===== src/rtl/bc_pkg.sv =====
// Shared bcminer types: nonce/core-id widths and the result record passed to the nonce buffer.
package bc_pkg;

  localparam int unsigned NUM_CORES_DEF = 10;
  localparam int unsigned NONCE_W_DEF   = 32;
  localparam int unsigned COUNTBITS_DEF = 4;
  localparam int unsigned ID_W_DEF      = $clog2(NUM_CORES_DEF);

  typedef logic [NONCE_W_DEF-1:0] nonce_t;
  typedef logic [ID_W_DEF-1:0]    core_id_t;

  typedef struct packed {
    nonce_t   nonce;
    core_id_t id;
  } nonce_result_t;

  function automatic int unsigned sat_add(input int unsigned a, input int unsigned b,
                                          input int unsigned max_val);
    return ((a + b) > max_val) ? max_val : (a + b);
  endfunction

endpackage


===== src/rtl/rr_arbiter.sv =====
// Round-robin grant over a request vector; the search starts at an internal pointer that
// moves one past the winner whenever a grant is issued.
module rr_arbiter #(
  parameter  int unsigned NUM_CORES = 10,
  localparam int unsigned ID_W      = $clog2(NUM_CORES)
) (
  input  logic                 i_clk,
  input  logic                 i_rst,
  input  logic [NUM_CORES-1:0] i_req,
  input  logic                 i_en,
  output logic [NUM_CORES-1:0] o_gnt,
  output logic [ID_W-1:0]      o_gnt_idx,
  output logic                 o_any
);

  logic [ID_W-1:0] r_ptr;
  logic [ID_W-1:0] w_c;
  int unsigned     w_sum;

  always_comb begin
    o_gnt     = '0;
    o_gnt_idx = '0;
    o_any     = 1'b0;
    w_sum     = 0;
    w_c       = '0;
    for (int unsigned k = 0; k < NUM_CORES; k++) begin
      // r_ptr < NUM_CORES and k < NUM_CORES, so one subtraction wraps the candidate index
      w_sum = 32'(r_ptr) + k;
      w_c   = ID_W'((w_sum >= NUM_CORES) ? (w_sum - NUM_CORES) : w_sum);
      if (i_en && !o_any && i_req[w_c]) begin
        o_any      = 1'b1;
        o_gnt_idx  = w_c;
        o_gnt[w_c] = 1'b1;
      end
    end
  end

  always_ff @(posedge i_clk) begin
    if (i_rst) begin
      r_ptr <= '0;
    end else if (o_any) begin
      r_ptr <= (o_gnt_idx == ID_W'(NUM_CORES - 1)) ? '0 : o_gnt_idx + 1'b1;
    end
  end

endmodule


===== src/rtl/nonce_result_arbiter.sv =====
// Serialises golden nonces from NUM_CORES hashing cores onto the single nonce-buffer write
// port: one holding slot per core, round-robin service, flush on new block, drop counting.
module nonce_result_arbiter
  import bc_pkg::*;
#(
  parameter  int unsigned NUM_CORES = NUM_CORES_DEF,
  parameter  int unsigned NONCE_W   = NONCE_W_DEF,
  parameter  int unsigned COUNTBITS = COUNTBITS_DEF,
  localparam int unsigned ID_W      = $clog2(NUM_CORES)
) (
  input  logic                         i_clk,
  input  logic                         i_rst,
  input  logic                         i_flush,
  input  logic [NUM_CORES-1:0]         i_core_valid,
  input  logic [NUM_CORES*NONCE_W-1:0] i_core_nonce,
  output logic [NUM_CORES-1:0]         o_core_busy,
  output logic                         o_wr_valid,
  output logic [NONCE_W-1:0]           o_wr_nonce,
  output logic [ID_W-1:0]              o_wr_core,
  input  logic                         i_wr_ready,
  output logic [COUNTBITS-1:0]         o_drop_count
);

  localparam int unsigned DROP_MAX = (2 ** COUNTBITS) - 1;

  logic [NUM_CORES-1:0] r_slot_vld;
  logic [NONCE_W-1:0]   r_slot_nonce [NUM_CORES];
  logic                 r_wr_valid;
  logic [NONCE_W-1:0]   r_wr_nonce;
  logic [ID_W-1:0]      r_wr_core;
  logic [COUNTBITS-1:0] r_drop_cnt;

  logic                 w_load;
  logic                 w_gnt_en;
  logic                 w_any;
  logic [NUM_CORES-1:0] w_gnt;
  logic [ID_W-1:0]      w_gnt_idx;
  logic [NUM_CORES-1:0] w_accept;
  logic [NUM_CORES-1:0] w_drop;
  int unsigned          w_drop_num;
  logic [COUNTBITS-1:0] w_drop_next;

  // The output register refills when empty or when its current word is being taken.
  assign w_load   = !r_wr_valid || i_wr_ready;
  assign w_gnt_en = w_load && !i_flush;

  rr_arbiter #(
    .NUM_CORES (NUM_CORES)
  ) u_rr_arbiter (
    .i_clk     (i_clk),
    .i_rst     (i_rst),
    .i_req     (r_slot_vld),
    .i_en      (w_gnt_en),
    .o_gnt     (w_gnt),
    .o_gnt_idx (w_gnt_idx),
    .o_any     (w_any)
  );

  // A slot being drained this cycle can take a new nonce in the same cycle.
  assign w_accept    = i_core_valid & (~r_slot_vld | w_gnt);
  assign w_drop      = i_core_valid & r_slot_vld & ~w_gnt;
  assign o_core_busy = r_slot_vld & ~w_gnt;

  always_comb begin
    w_drop_num = 0;
    for (int unsigned i = 0; i < NUM_CORES; i++) begin
      w_drop_num = w_drop_num + 32'(w_drop[i]);
    end
  end

  assign w_drop_next = COUNTBITS'(sat_add(32'(r_drop_cnt), w_drop_num, DROP_MAX));

  always_ff @(posedge i_clk) begin
    if (i_rst) begin
      r_slot_vld <= '0;
      for (int unsigned i = 0; i < NUM_CORES; i++) begin
        r_slot_nonce[i] <= '0;
      end
    end else if (i_flush) begin
      r_slot_vld <= '0;
    end else begin
      for (int unsigned i = 0; i < NUM_CORES; i++) begin
        if (w_accept[i]) begin
          r_slot_vld[i]   <= 1'b1;
          r_slot_nonce[i] <= i_core_nonce[i*NONCE_W +: NONCE_W];
        end else if (w_gnt[i]) begin
          r_slot_vld[i] <= 1'b0;
        end
      end
    end
  end

  always_ff @(posedge i_clk) begin
    if (i_rst) begin
      r_wr_valid <= 1'b0;
      r_wr_nonce <= '0;
      r_wr_core  <= '0;
    end else if (i_flush) begin
      r_wr_valid <= 1'b0;
    end else if (w_load) begin
      r_wr_valid <= w_any;
      if (w_any) begin
        r_wr_nonce <= r_slot_nonce[w_gnt_idx];
        r_wr_core  <= w_gnt_idx;
      end
    end
  end

  // Results arriving during a flush are stale, so they are neither captured nor counted.
  always_ff @(posedge i_clk) begin
    if (i_rst) begin
      r_drop_cnt <= '0;
    end else if (!i_flush) begin
      r_drop_cnt <= w_drop_next;
    end
  end

  assign o_wr_valid   = r_wr_valid;
  assign o_wr_nonce   = r_wr_nonce;
  assign o_wr_core    = r_wr_core;
  assign o_drop_count = r_drop_cnt;

endmodule

===== config.mk =====
export PLATFORM = ihp-sg13g2
export DESIGN_NAME = nonce_result_arbiter
export DESIGN_NICKNAME = d
export VERILOG_FILES = /design/src/rtl/bc_pkg.sv /design/src/rtl/rr_arbiter.sv /design/src/rtl/nonce_result_arbiter.sv
export SDC_FILE = /design/constraint.sdc
export NUM_CORES = 1
export LEC_CHECK = 0
export ABC_AREA = 1
export BUFFER_PORTS_ARGS = -buffer_cell sg13g2_buf_2
export CORE_MARGIN = 20
export CORE_UTILIZATION = 50
export CTS_BUF_LIST = sg13g2_buf_8
export DETAILED_ROUTE_END_ITERATION = 16
export PLACE_DENSITY = 0.74
export SLEW_MARGIN = 20
export SYNTH_ARGS = -nofsm -noshare
export SYNTH_HDL_FRONTEND = slang
export SYNTH_SLANG_ARGS = --single-unit

===== constraint.sdc =====
create_clock -name i_clk -period 4.7 [get_ports i_clk]
set_input_delay 0.94 -clock i_clk [delete_from_list [all_inputs] [get_ports i_clk]]
set_output_delay 0.94 -clock i_clk [all_outputs]
set_load 0.01 [all_outputs]

==> metrics.txt, run 1 <==
period utilization=91.5%; hold-fix buffers at CTS=0; Resized Gates After CTS=0; clock transition at the registers of the reported paths=0.04 ns; Worst Max-Slew Pin Slew=0.547 ns; last weighted congestion value of the routability-driven placer=0.612; leftover overflow at the end of global routing=0; final number of max-transition violations=0; Worst Path Arrival=4.48 ns; Final Skew=0.0127 ns; clock sink total=375; detailed-routing iteration count for the pre-antenna-repair pass=5; DR vias=20,374; number of setup buffers added after CTS=0; post-synthesis cell count=2,667; Min-Delay Path Depth=2; depth of the most critical reg-to-reg path=27; status=complete, no violations; total length of routed wires=102 mm; pin count of the biggest net entering global routing=9; worst hold path type=reg -> reg; Cell Pwr Density=274 nW/um^2; Ys Warns=7; clock tree from TritonCTS=built; RSZ-0062 raised after global routing=false; Starting Density=50.6%; worst setup path class=reg -> reg; top-level port count=385; y dimension of the die=311 um; tapcell count=0; Routed Metal4 length=7.78 mm; Port Buffer Count=384; CP max FO=8; area growth from synthesis to final layout=20.7%; nature of the critical path startpoint=flop; average detailed-routed wire length per instance=28.9 um; die area=97,000 um^2; number of distinct library cells after synthesis=35; Diodes inserted=0; number of nets still failing antenna checks after routing=0; routed length on Metal2=51.7 mm; latest clock arrival within the worst-skew pair=0.30 ns; cell area after technology mapping=36,800 um^2; worst slew margin relative to its limit=78.2%; peak clock frequency supported by timing=233 MHz; part of the Yosys area used for sequential elements=49.9%; required arrival time at the worst endpoint=4.88 ns; kind of end point of the critical path=flop; minimum clock period=4.30 ns; final setup slack of the worst path=0.400 ns; commonest register cell after synthesis=dfrbpq_1; total core area=72,800 um^2; syn_area_per_cell=13.8 um^2; Metal3 routed wirelength=42.1 mm; DPL Wire Length=86.6 mm; via count of the first global-routing pass=20,034; maximum root-to-sink buffer count=3; share of layout cells above drive strength 1=14.1%; worst-case vdd ir drop=0.00558 V; leakage power total=1950 nW; number of max-cap violations=0; count of endpoints failing setup in the final report=0; DRT iter0 DRCs=1,570; count of unresolved DRC violations after routing=0; pre-CTS setup slack=0.300 ns; number of flip-flops and latches in the synthesized netlist=375; routed vias/inst=5.79; die span in x=311 um; max-fanout violation count=0; all-layer global routing usage=13.3%; initial antenna violation count=0; first-pass GRT wire length=148 mm; Setup TNS Final=0 ns; level count of the clock H-tree=3; final hold vios=0; Site Rows=71; number of clock buffers inserted by TritonCTS=57; number of nets in the layout=3,851; clock root buffer=buf_8
[worst paths after layout]
path	slack, ns	to	start
worst max-delay path	0.40	o_wr_nonce[20]	u_rr_arbiter.r_ptr[0]
worst min-delay path	0.29	r_slot_nonce[0][3]	r_slot_nonce[0][3]
worst max register to register	0.40	o_wr_nonce[20]	u_rr_arbiter.r_ptr[0]
worst min register to register	0.29	r_slot_nonce[0][3]	r_slot_nonce[0][3]
[per-stage QoR]
step / std cells / power [mW] / utilization (%) / hold slack (ns) / instance area (um^2)
after global routing: 3518 / 12.8 / 61.0 / 0.302 / 44400
after floorplan: 3041 / 8.37 / - / 0.268 / 39500
final: 3518 / 12.2 / 61.0 / 0.290 / 44400
after global placement: 3458 / 10.3 / 59.2 / 0.278 / 43100
after detailed placement: 3458 / 10.4 / 59.2 / 0.283 / 43100
after CTS: 3518 / 12.1 / 61.0 / 0.293 / 44400
[sequential cells by signal, indices dropped and copies added, names as in the netlist]
name,flops
o_drop_count,4
o_wr_core,4
o_wr_nonce,32
o_wr_valid,1
r_slot_nonce,320
r_slot_vld,10
u_rr_arbiter.r_ptr,4
[cell usage after synthesis, types with 9 or more instances]
| cell type | count | area, um^2 |
|---|---|---|
| a21oi_1 | 233 | 2110 |
| inv_2 | 9 | 65.3 |
| nor2_1 | 102 | 740 |
| nand3_1 | 135 | 1220 |
| dfrbpq_1 | 375 | 18400 |
| nand2_2 | 16 | 174 |
| nor3_1 | 15 | 136 |
| nand4_1 | 19 | 207 |
| nor2_2 | 10 | 109 |
| a22oi_1 | 9 | 97.6 |
| nand2_1 | 532 | 3860 |
| buf_1 | 157 | 1140 |
| inv_1 | 464 | 2530 |
| buf_8 | 9 | 212 |
| o21ai_1 | 462 | 4190 |
| xnor2_1 | 11 | 160 |
| nor2b_1 | 12 | 109 |
| a221oi_1 | 12 | 174 |
| mux2_1 | 31 | 562 |
| buf_2 | 13 | 118 |
[cell families after synthesis]
logic type | count (synthesis) | share of synthesized area, %
DFF | 375 | 49.9
other | 1 | 0.0197
and+or+nand+nor | 860 | 18.4
buffers and inverters | 660 | 11.4
AOI/OAI and AO/OA | 723 | 18.1
xor gates and xnor gates | 17 | 0.670
muxes | 31 | 1.53
[power by group]
group	internal, mW	switching, mW
Combinational	1.69	3.88
Clock	0.901	0.820
Sequential	4.77	0.131
Total	7.36	4.83
[layout by cell type (no fill, tap or decap), types with 3 or more instances in the layout]
cell      Yosys  routed
nand2_1     532     532
inv_1       464     465
o21ai_1     462     462
buf_2        13     387
dfrbpq_1    375     375
tiehi         1     375
a21oi_1     233     233
buf_1       157     210
nand3_1     135     135
nor2_1      102     102
buf_8         9      57
mux2_1       31      31
nand4_1      19      19
nand2_2      16      16
nor3_1       15      15
nor2b_1      12      12
a221oi_1     12      12
xnor2_1      11      11
nor2_2       10      10
inv_2         9      10
a22oi_1       9       9
nand2b_1      8       8
xor2_1        6       6
inv_4         4       4
a21oi_2       4       4
and2_1        3       3
a21o_1        3       3
[critical path, cell delays in order (launching register included)]
cell and delay [ns]:
dfrbpq_1 0.23, buf_1 0.23, buf_1 0.23, o21ai_1 0.26
nand2_1 0.09, nand2_1 0.10, nand2_1 0.07, nor2b_1 0.05
nor2b_2 0.13, nand2_2 0.10, nor3_2 0.13, nand3_1 0.24
nor2b_2 0.19, buf_1 0.16, nand2_1 0.07, nand3_1 0.06
nor2_1 0.04, nand2_1 0.04, nor2b_1 0.09, buf_1 0.18
nor2_1 0.43, buf_1 0.26, buf_1 0.23, buf_1 0.20
nand2_1 0.07, nand4_1 0.06, nand3_1 0.14, a21oi_1 0.09
[cell type report]
type | instances | area [um^2]
flip-flops and latches | 375 | 18400
clock buffers | 57 | 1340
tie cells | 375 | 2720
multi-input cells | 1631 | 14200
fillers | 4058 | 28400
repair buffers | 599 | 5060
inverters | 478 | 2650
clock inverters | 3 | 30.8
[per-layer routing]
layer / part of all wire [%] / up-vias / global-route usage (%)
Metal3: 41 / 957 / 19.8
Metal4: 7.6 / 30 / 1.04
Metal1: - / 10102 / -
Metal2: 51 / 9285 / 33.9
Metal5: 0.27 / - / 0
No activity file was read; power rests on OpenSTA's default activity.
==> inputs of run 2 (changes only) <==
RECOVER_POWER = 50   (was unset)
clock period = 5.3 ns   (was 4.7 ns; I/O delays follow)
==> metrics.txt, run 2 (same netlist as run 1, synthesis figures left out) <==
total length of routed wires=100 mm; share of layout cells above drive strength 1=12.7%; Worst Max-Slew Pin Slew=0.479 ns; most frequent cells in the layout=nand2_1 (533), inv_1 (468), o21ai_1 (462); DRT iter0 DRCs=1,589; number of nets still failing antenna checks after routing=0; worst slew margin relative to its limit=80.9%; via count of the first global-routing pass=19,926; routed length on Metal2=50.5 mm; top-level port count=385; Port Buffer Count=384; period utilization=90.4%; count of unresolved DRC violations after routing=0; worst hold path type=reg -> reg; largest reg by FF count=r_slot_nonce; Worst Path Arrival=3.73 ns; Resized Gates After CTS=0; kind of end point of the critical path=primary output; Diodes inserted=0; Largest register FFs=320; area growth from synthesis to final layout=20.0%; routed vias/inst=5.79; y dimension of the die=311 um; minimum clock period=4.79 ns; pin count of the biggest net entering global routing=9; last weighted congestion value of the routability-driven placer=0.601; tapcell count=0; number of nets in the layout=3,832; die span in x=311 um; Cell Pwr Density=241 nW/um^2; fillers=4,066; total core area=72,800 um^2; maximum root-to-sink buffer count=3; Starting Density=50.6%; Setup TNS Final=0 ns; Fin Hold WS=0.290 ns; Metal3 routed wirelength=41.1 mm; status=complete, no violations; register area=18,400 um^2; clock root buffer=buf_8; number of max-cap violations=0; DPL Wire Length=85.6 mm; average detailed-routed wire length per instance=28.7 um; DR vias=20,249; latest clock arrival within the worst-skew pair=0.31 ns; clock tree from TritonCTS=built; worst-case vdd ir drop=0.00693 V; multi-input logic area=14,200 um^2; hold-fix buffers at CTS=0; peak clock frequency supported by timing=209 MHz; leftover overflow at the end of global routing=0; initial antenna violation count=0; final hold vios=0; detailed-routing iteration count for the pre-antenna-repair pass=5; all-layer global routing usage=13.1%; number of setup buffers added after CTS=0; most frequent standard cell in the layout excluding fill and tap cells=nand2_1; worst setup path class=reg -> out; number of clock buffers inserted by TritonCTS=57; max-fanout violation count=0; level count of the clock H-tree=3; required arrival time at the worst endpoint=4.24 ns; count of endpoints failing setup in the final report=0; Routed Metal4 length=8.44 mm; leakage power total=1960 nW; clock transition at the registers of the reported paths=0.03 ns; first-pass GRT wire length=147 mm; Final Skew=0.00883 ns; final number of max-transition violations=0; die area=97,000 um^2; CP max FO=8; nature of the critical path startpoint=flop; RSZ-0062 raised after global routing=false; Site Rows=71; clock sink total=375
## run 2: where the power goes
part	switching, mW	total [mW]	internal [mW]
Sequential	0.125	4.35	4.23
Combinational	3.34	4.80	1.46
Clock	0.708	1.51	0.798
Total	4.17	10.7	6.48
## run 2: area by class of cell
type,count,area share [%]
clock buffer,57,3.04
clock inverter,3,0.0698
inverter,478,5.98
multi-input combinational,1631,32.2
sequential,375,41.6
tie,375,6.16
timing repair buffer,580,11.0
## run 2: per-stage QoR
stage	setup slack, ns	instances	utilization (%)	power [mW]	instance area, um^2
global route	0.211	3499	60.7	11.3	44200
CTS	0.648	3499	60.8	10.6	44300
finish	0.508	3499	60.7	10.7	44200
detailed placement	0.659	3439	59.0	9.13	42900
global placement	0.732	3439	59.0	9.05	42900
floorplan	1.46	3041	-	7.42	39500
## run 2: critical path: stages, from the launching register on
cell and delay, ns:
dfrbpq_1 0.32, buf_1 0.22, buf_1 0.20, nand3_1 0.22, nand3_1 0.16, nand2_1 0.16
nand2_1 0.06, nand3_1 0.09, nor2b_1 0.10, nor3_1 0.22, nand3_1 0.24, a21oi_1 0.19
nor3_2 0.10, nand3_1 0.07, nand3_1 0.24, inv_1 0.22, nor2_1 0.19, a21oi_1 0.27
buf_2 0.16
## run 2: layer usage
| metal | share of wire (%) | vias to the layer above | track usage (%) |
|---|---|---|---|
| Metal5 | 0.28 | - | 0.0771 |
| Metal1 | - | 10066 | - |
| Metal3 | 41 | 964 | 19.2 |
| Metal4 | 8.4 | 29 | 1.04 |
| Metal2 | 50 | 9190 | 33.9 |
## run 2: path summary, 6_finish.rpt
check	start	end	slack [ns]	depth (start not counted)
worst max-delay path	u_rr_arbiter.r_ptr[0]	o_core_busy[3]	0.51	18
worst min-delay path	r_slot_nonce[6][14]	r_slot_nonce[6][14]	0.29	2
worst max register to register	u_rr_arbiter.r_ptr[0]	o_wr_nonce[18]	0.86	26
worst min register to register	r_slot_nonce[6][14]	r_slot_nonce[6][14]	0.29	2
==> inputs of run 3 (changes only) <==
MAX_ROUTING_LAYER = Metal4   (was unset)
==> metrics.txt, run 3 (same netlist as run 1, synthesis figures left out) <==
status=complete, no violations; worst-case vdd ir drop=0.00742 V; area growth from synthesis to final layout=19.9%; clock sink total=375; initial antenna violation count=0; average detailed-routed wire length per instance=29.1 um; number of nets in the layout=3,833; number of nets still failing antenna checks after routing=0; share of layout cells above drive strength 1=12.6%; first-pass GRT wire length=150 mm; most frequent cells in the layout=nand2_1 (534), inv_1 (467), o21ai_1 (462); nature of the critical path startpoint=primary input; number of setup buffers added after CTS=0; max-fanout violation count=0; DRT iter0 DRCs=1,350; Cell Count Post-Placement=3,441; Final Total Pwr=10.7 mW; most frequent standard cell in the layout excluding fill and tap cells=nand2_1; detailed-routing iteration count for the pre-antenna-repair pass=5; clock transition at the registers of the reported paths=0.03 ns; final hold vios=0; leftover overflow at the end of global routing=0; die span in x=311 um; leakage power total=1970 nW; worst setup path class=in -> out; worst hold path type=reg -> reg; Worst Path Arrival=3.80 ns; maximum root-to-sink buffer count=3; pre-CTS setup slack=0.670 ns; total core area=72,800 um^2; RSZ-0062 raised after global routing=false; DR vias=20,135; fillers=4,046; top-level port count=385; Port Buffer Count=384; Resized Gates After CTS=0; count of endpoints failing setup in the final report=0; required arrival time at the worst endpoint=4.24 ns; Cell Pwr Density=243 nW/um^2; clock root buffer=buf_8; level count of the clock H-tree=3; y dimension of the die=311 um; Worst Max-Slew Pin Slew=0.506 ns; final setup slack of the worst path=0.443 ns; number of clock buffers inserted by TritonCTS=56; Starting Density=50.6%; period utilization=91.6%; Site Rows=71; count of unresolved DRC violations after routing=0; DPL Wire Length=86.4 mm; total length of routed wires=102 mm; hold-fix buffers at CTS=0; tapcell count=0; pin count of the biggest net entering global routing=9; all-layer global routing usage=18.4%; via count of the first global-routing pass=20,209; latest clock arrival within the worst-skew pair=0.31 ns; kind of end point of the critical path=primary output; Final Skew=0.0153 ns; worst slew margin relative to its limit=79.8%; Largest register FFs=320; final number of max-transition violations=0; last weighted congestion value of the routability-driven placer=0.751; peak clock frequency supported by timing=206 MHz; largest reg by FF count=r_slot_nonce; final standard cell count with taps included and fillers excluded=3,499; Setup TNS Final=0 ns; die area=97,000 um^2; minimum clock period=4.86 ns; CP max FO=8; routed vias/inst=5.75; number of max-cap violations=0; clock tree from TritonCTS=built; Diodes inserted=0
-- run 3: critical path: stages --
cell and delay (ns):
buf_1 0.08, inv_1 0.10, nand2_1 0.19, a21oi_1 0.09
nand2_1 0.07, nor2b_1 0.04, nor2b_1 0.22, nand2_1 0.14
nor3_2 0.13, nand2_1 0.10, a21oi_1 0.14, inv_2 0.07
nor3_2 0.20, nand3_1 0.17, nand3_1 0.13, inv_1 0.14
nor2_1 0.34, a21oi_1 0.25, buf_2 0.14
-- run 3: area by class of cell --
class	count	area [um^2]	share of cell area [%]
inverter	478	2650	6.00
clock buffer	57	1340	3.04
clock inverter	1	5.44	0.0123
tie	375	2720	6.16
multi-input combinational	1631	14200	32.2
timing repair buffer	582	4850	11.0
sequential	375	18400	41.6
-- run 3: path summary, 6_finish.rpt --
kind                               to                  start  slack [ns]  cells past startpoint
setup / recovery       o_core_busy[3]                i_flush        0.44                     19
hold reg to reg   r_slot_nonce[2][11]    r_slot_nonce[2][11]        0.29                      2
setup reg to reg      o_drop_count[1]  u_rr_arbiter.r_ptr[0]        0.84                     29
hold / removal    r_slot_nonce[2][11]    r_slot_nonce[2][11]        0.29                      2
-- run 3: metal layers --
metal   global-route usage [%]  vias up  wire length, um  share of wire (%)
Metal1                       -    10058                -                  -
Metal2                    34.4     9264            53200                 52
Metal3                    19.8      813            42400                 42
Metal4                   0.708        0             6070                6.0
Metal5                       -        -                0                  0
-- run 3: through the flow --
stage	util, %	hold WS [ns]	area, um^2
after floorplan	-	0.268	39500
after global routing	60.7	0.303	44200
after detailed placement	59.0	0.281	42900
after CTS	60.8	0.291	44300
final	60.7	0.289	44200
after global placement	59.0	0.278	42900
-- run 3: report_power, final --
part | switching (mW) | total (mW) | internal (mW)
Sequential | 0.122 | 4.35 | 4.23
Clock | 0.712 | 1.51 | 0.794
Combinational | 3.42 | 4.89 | 1.46
Total | 4.26 | 10.7 | 6.48
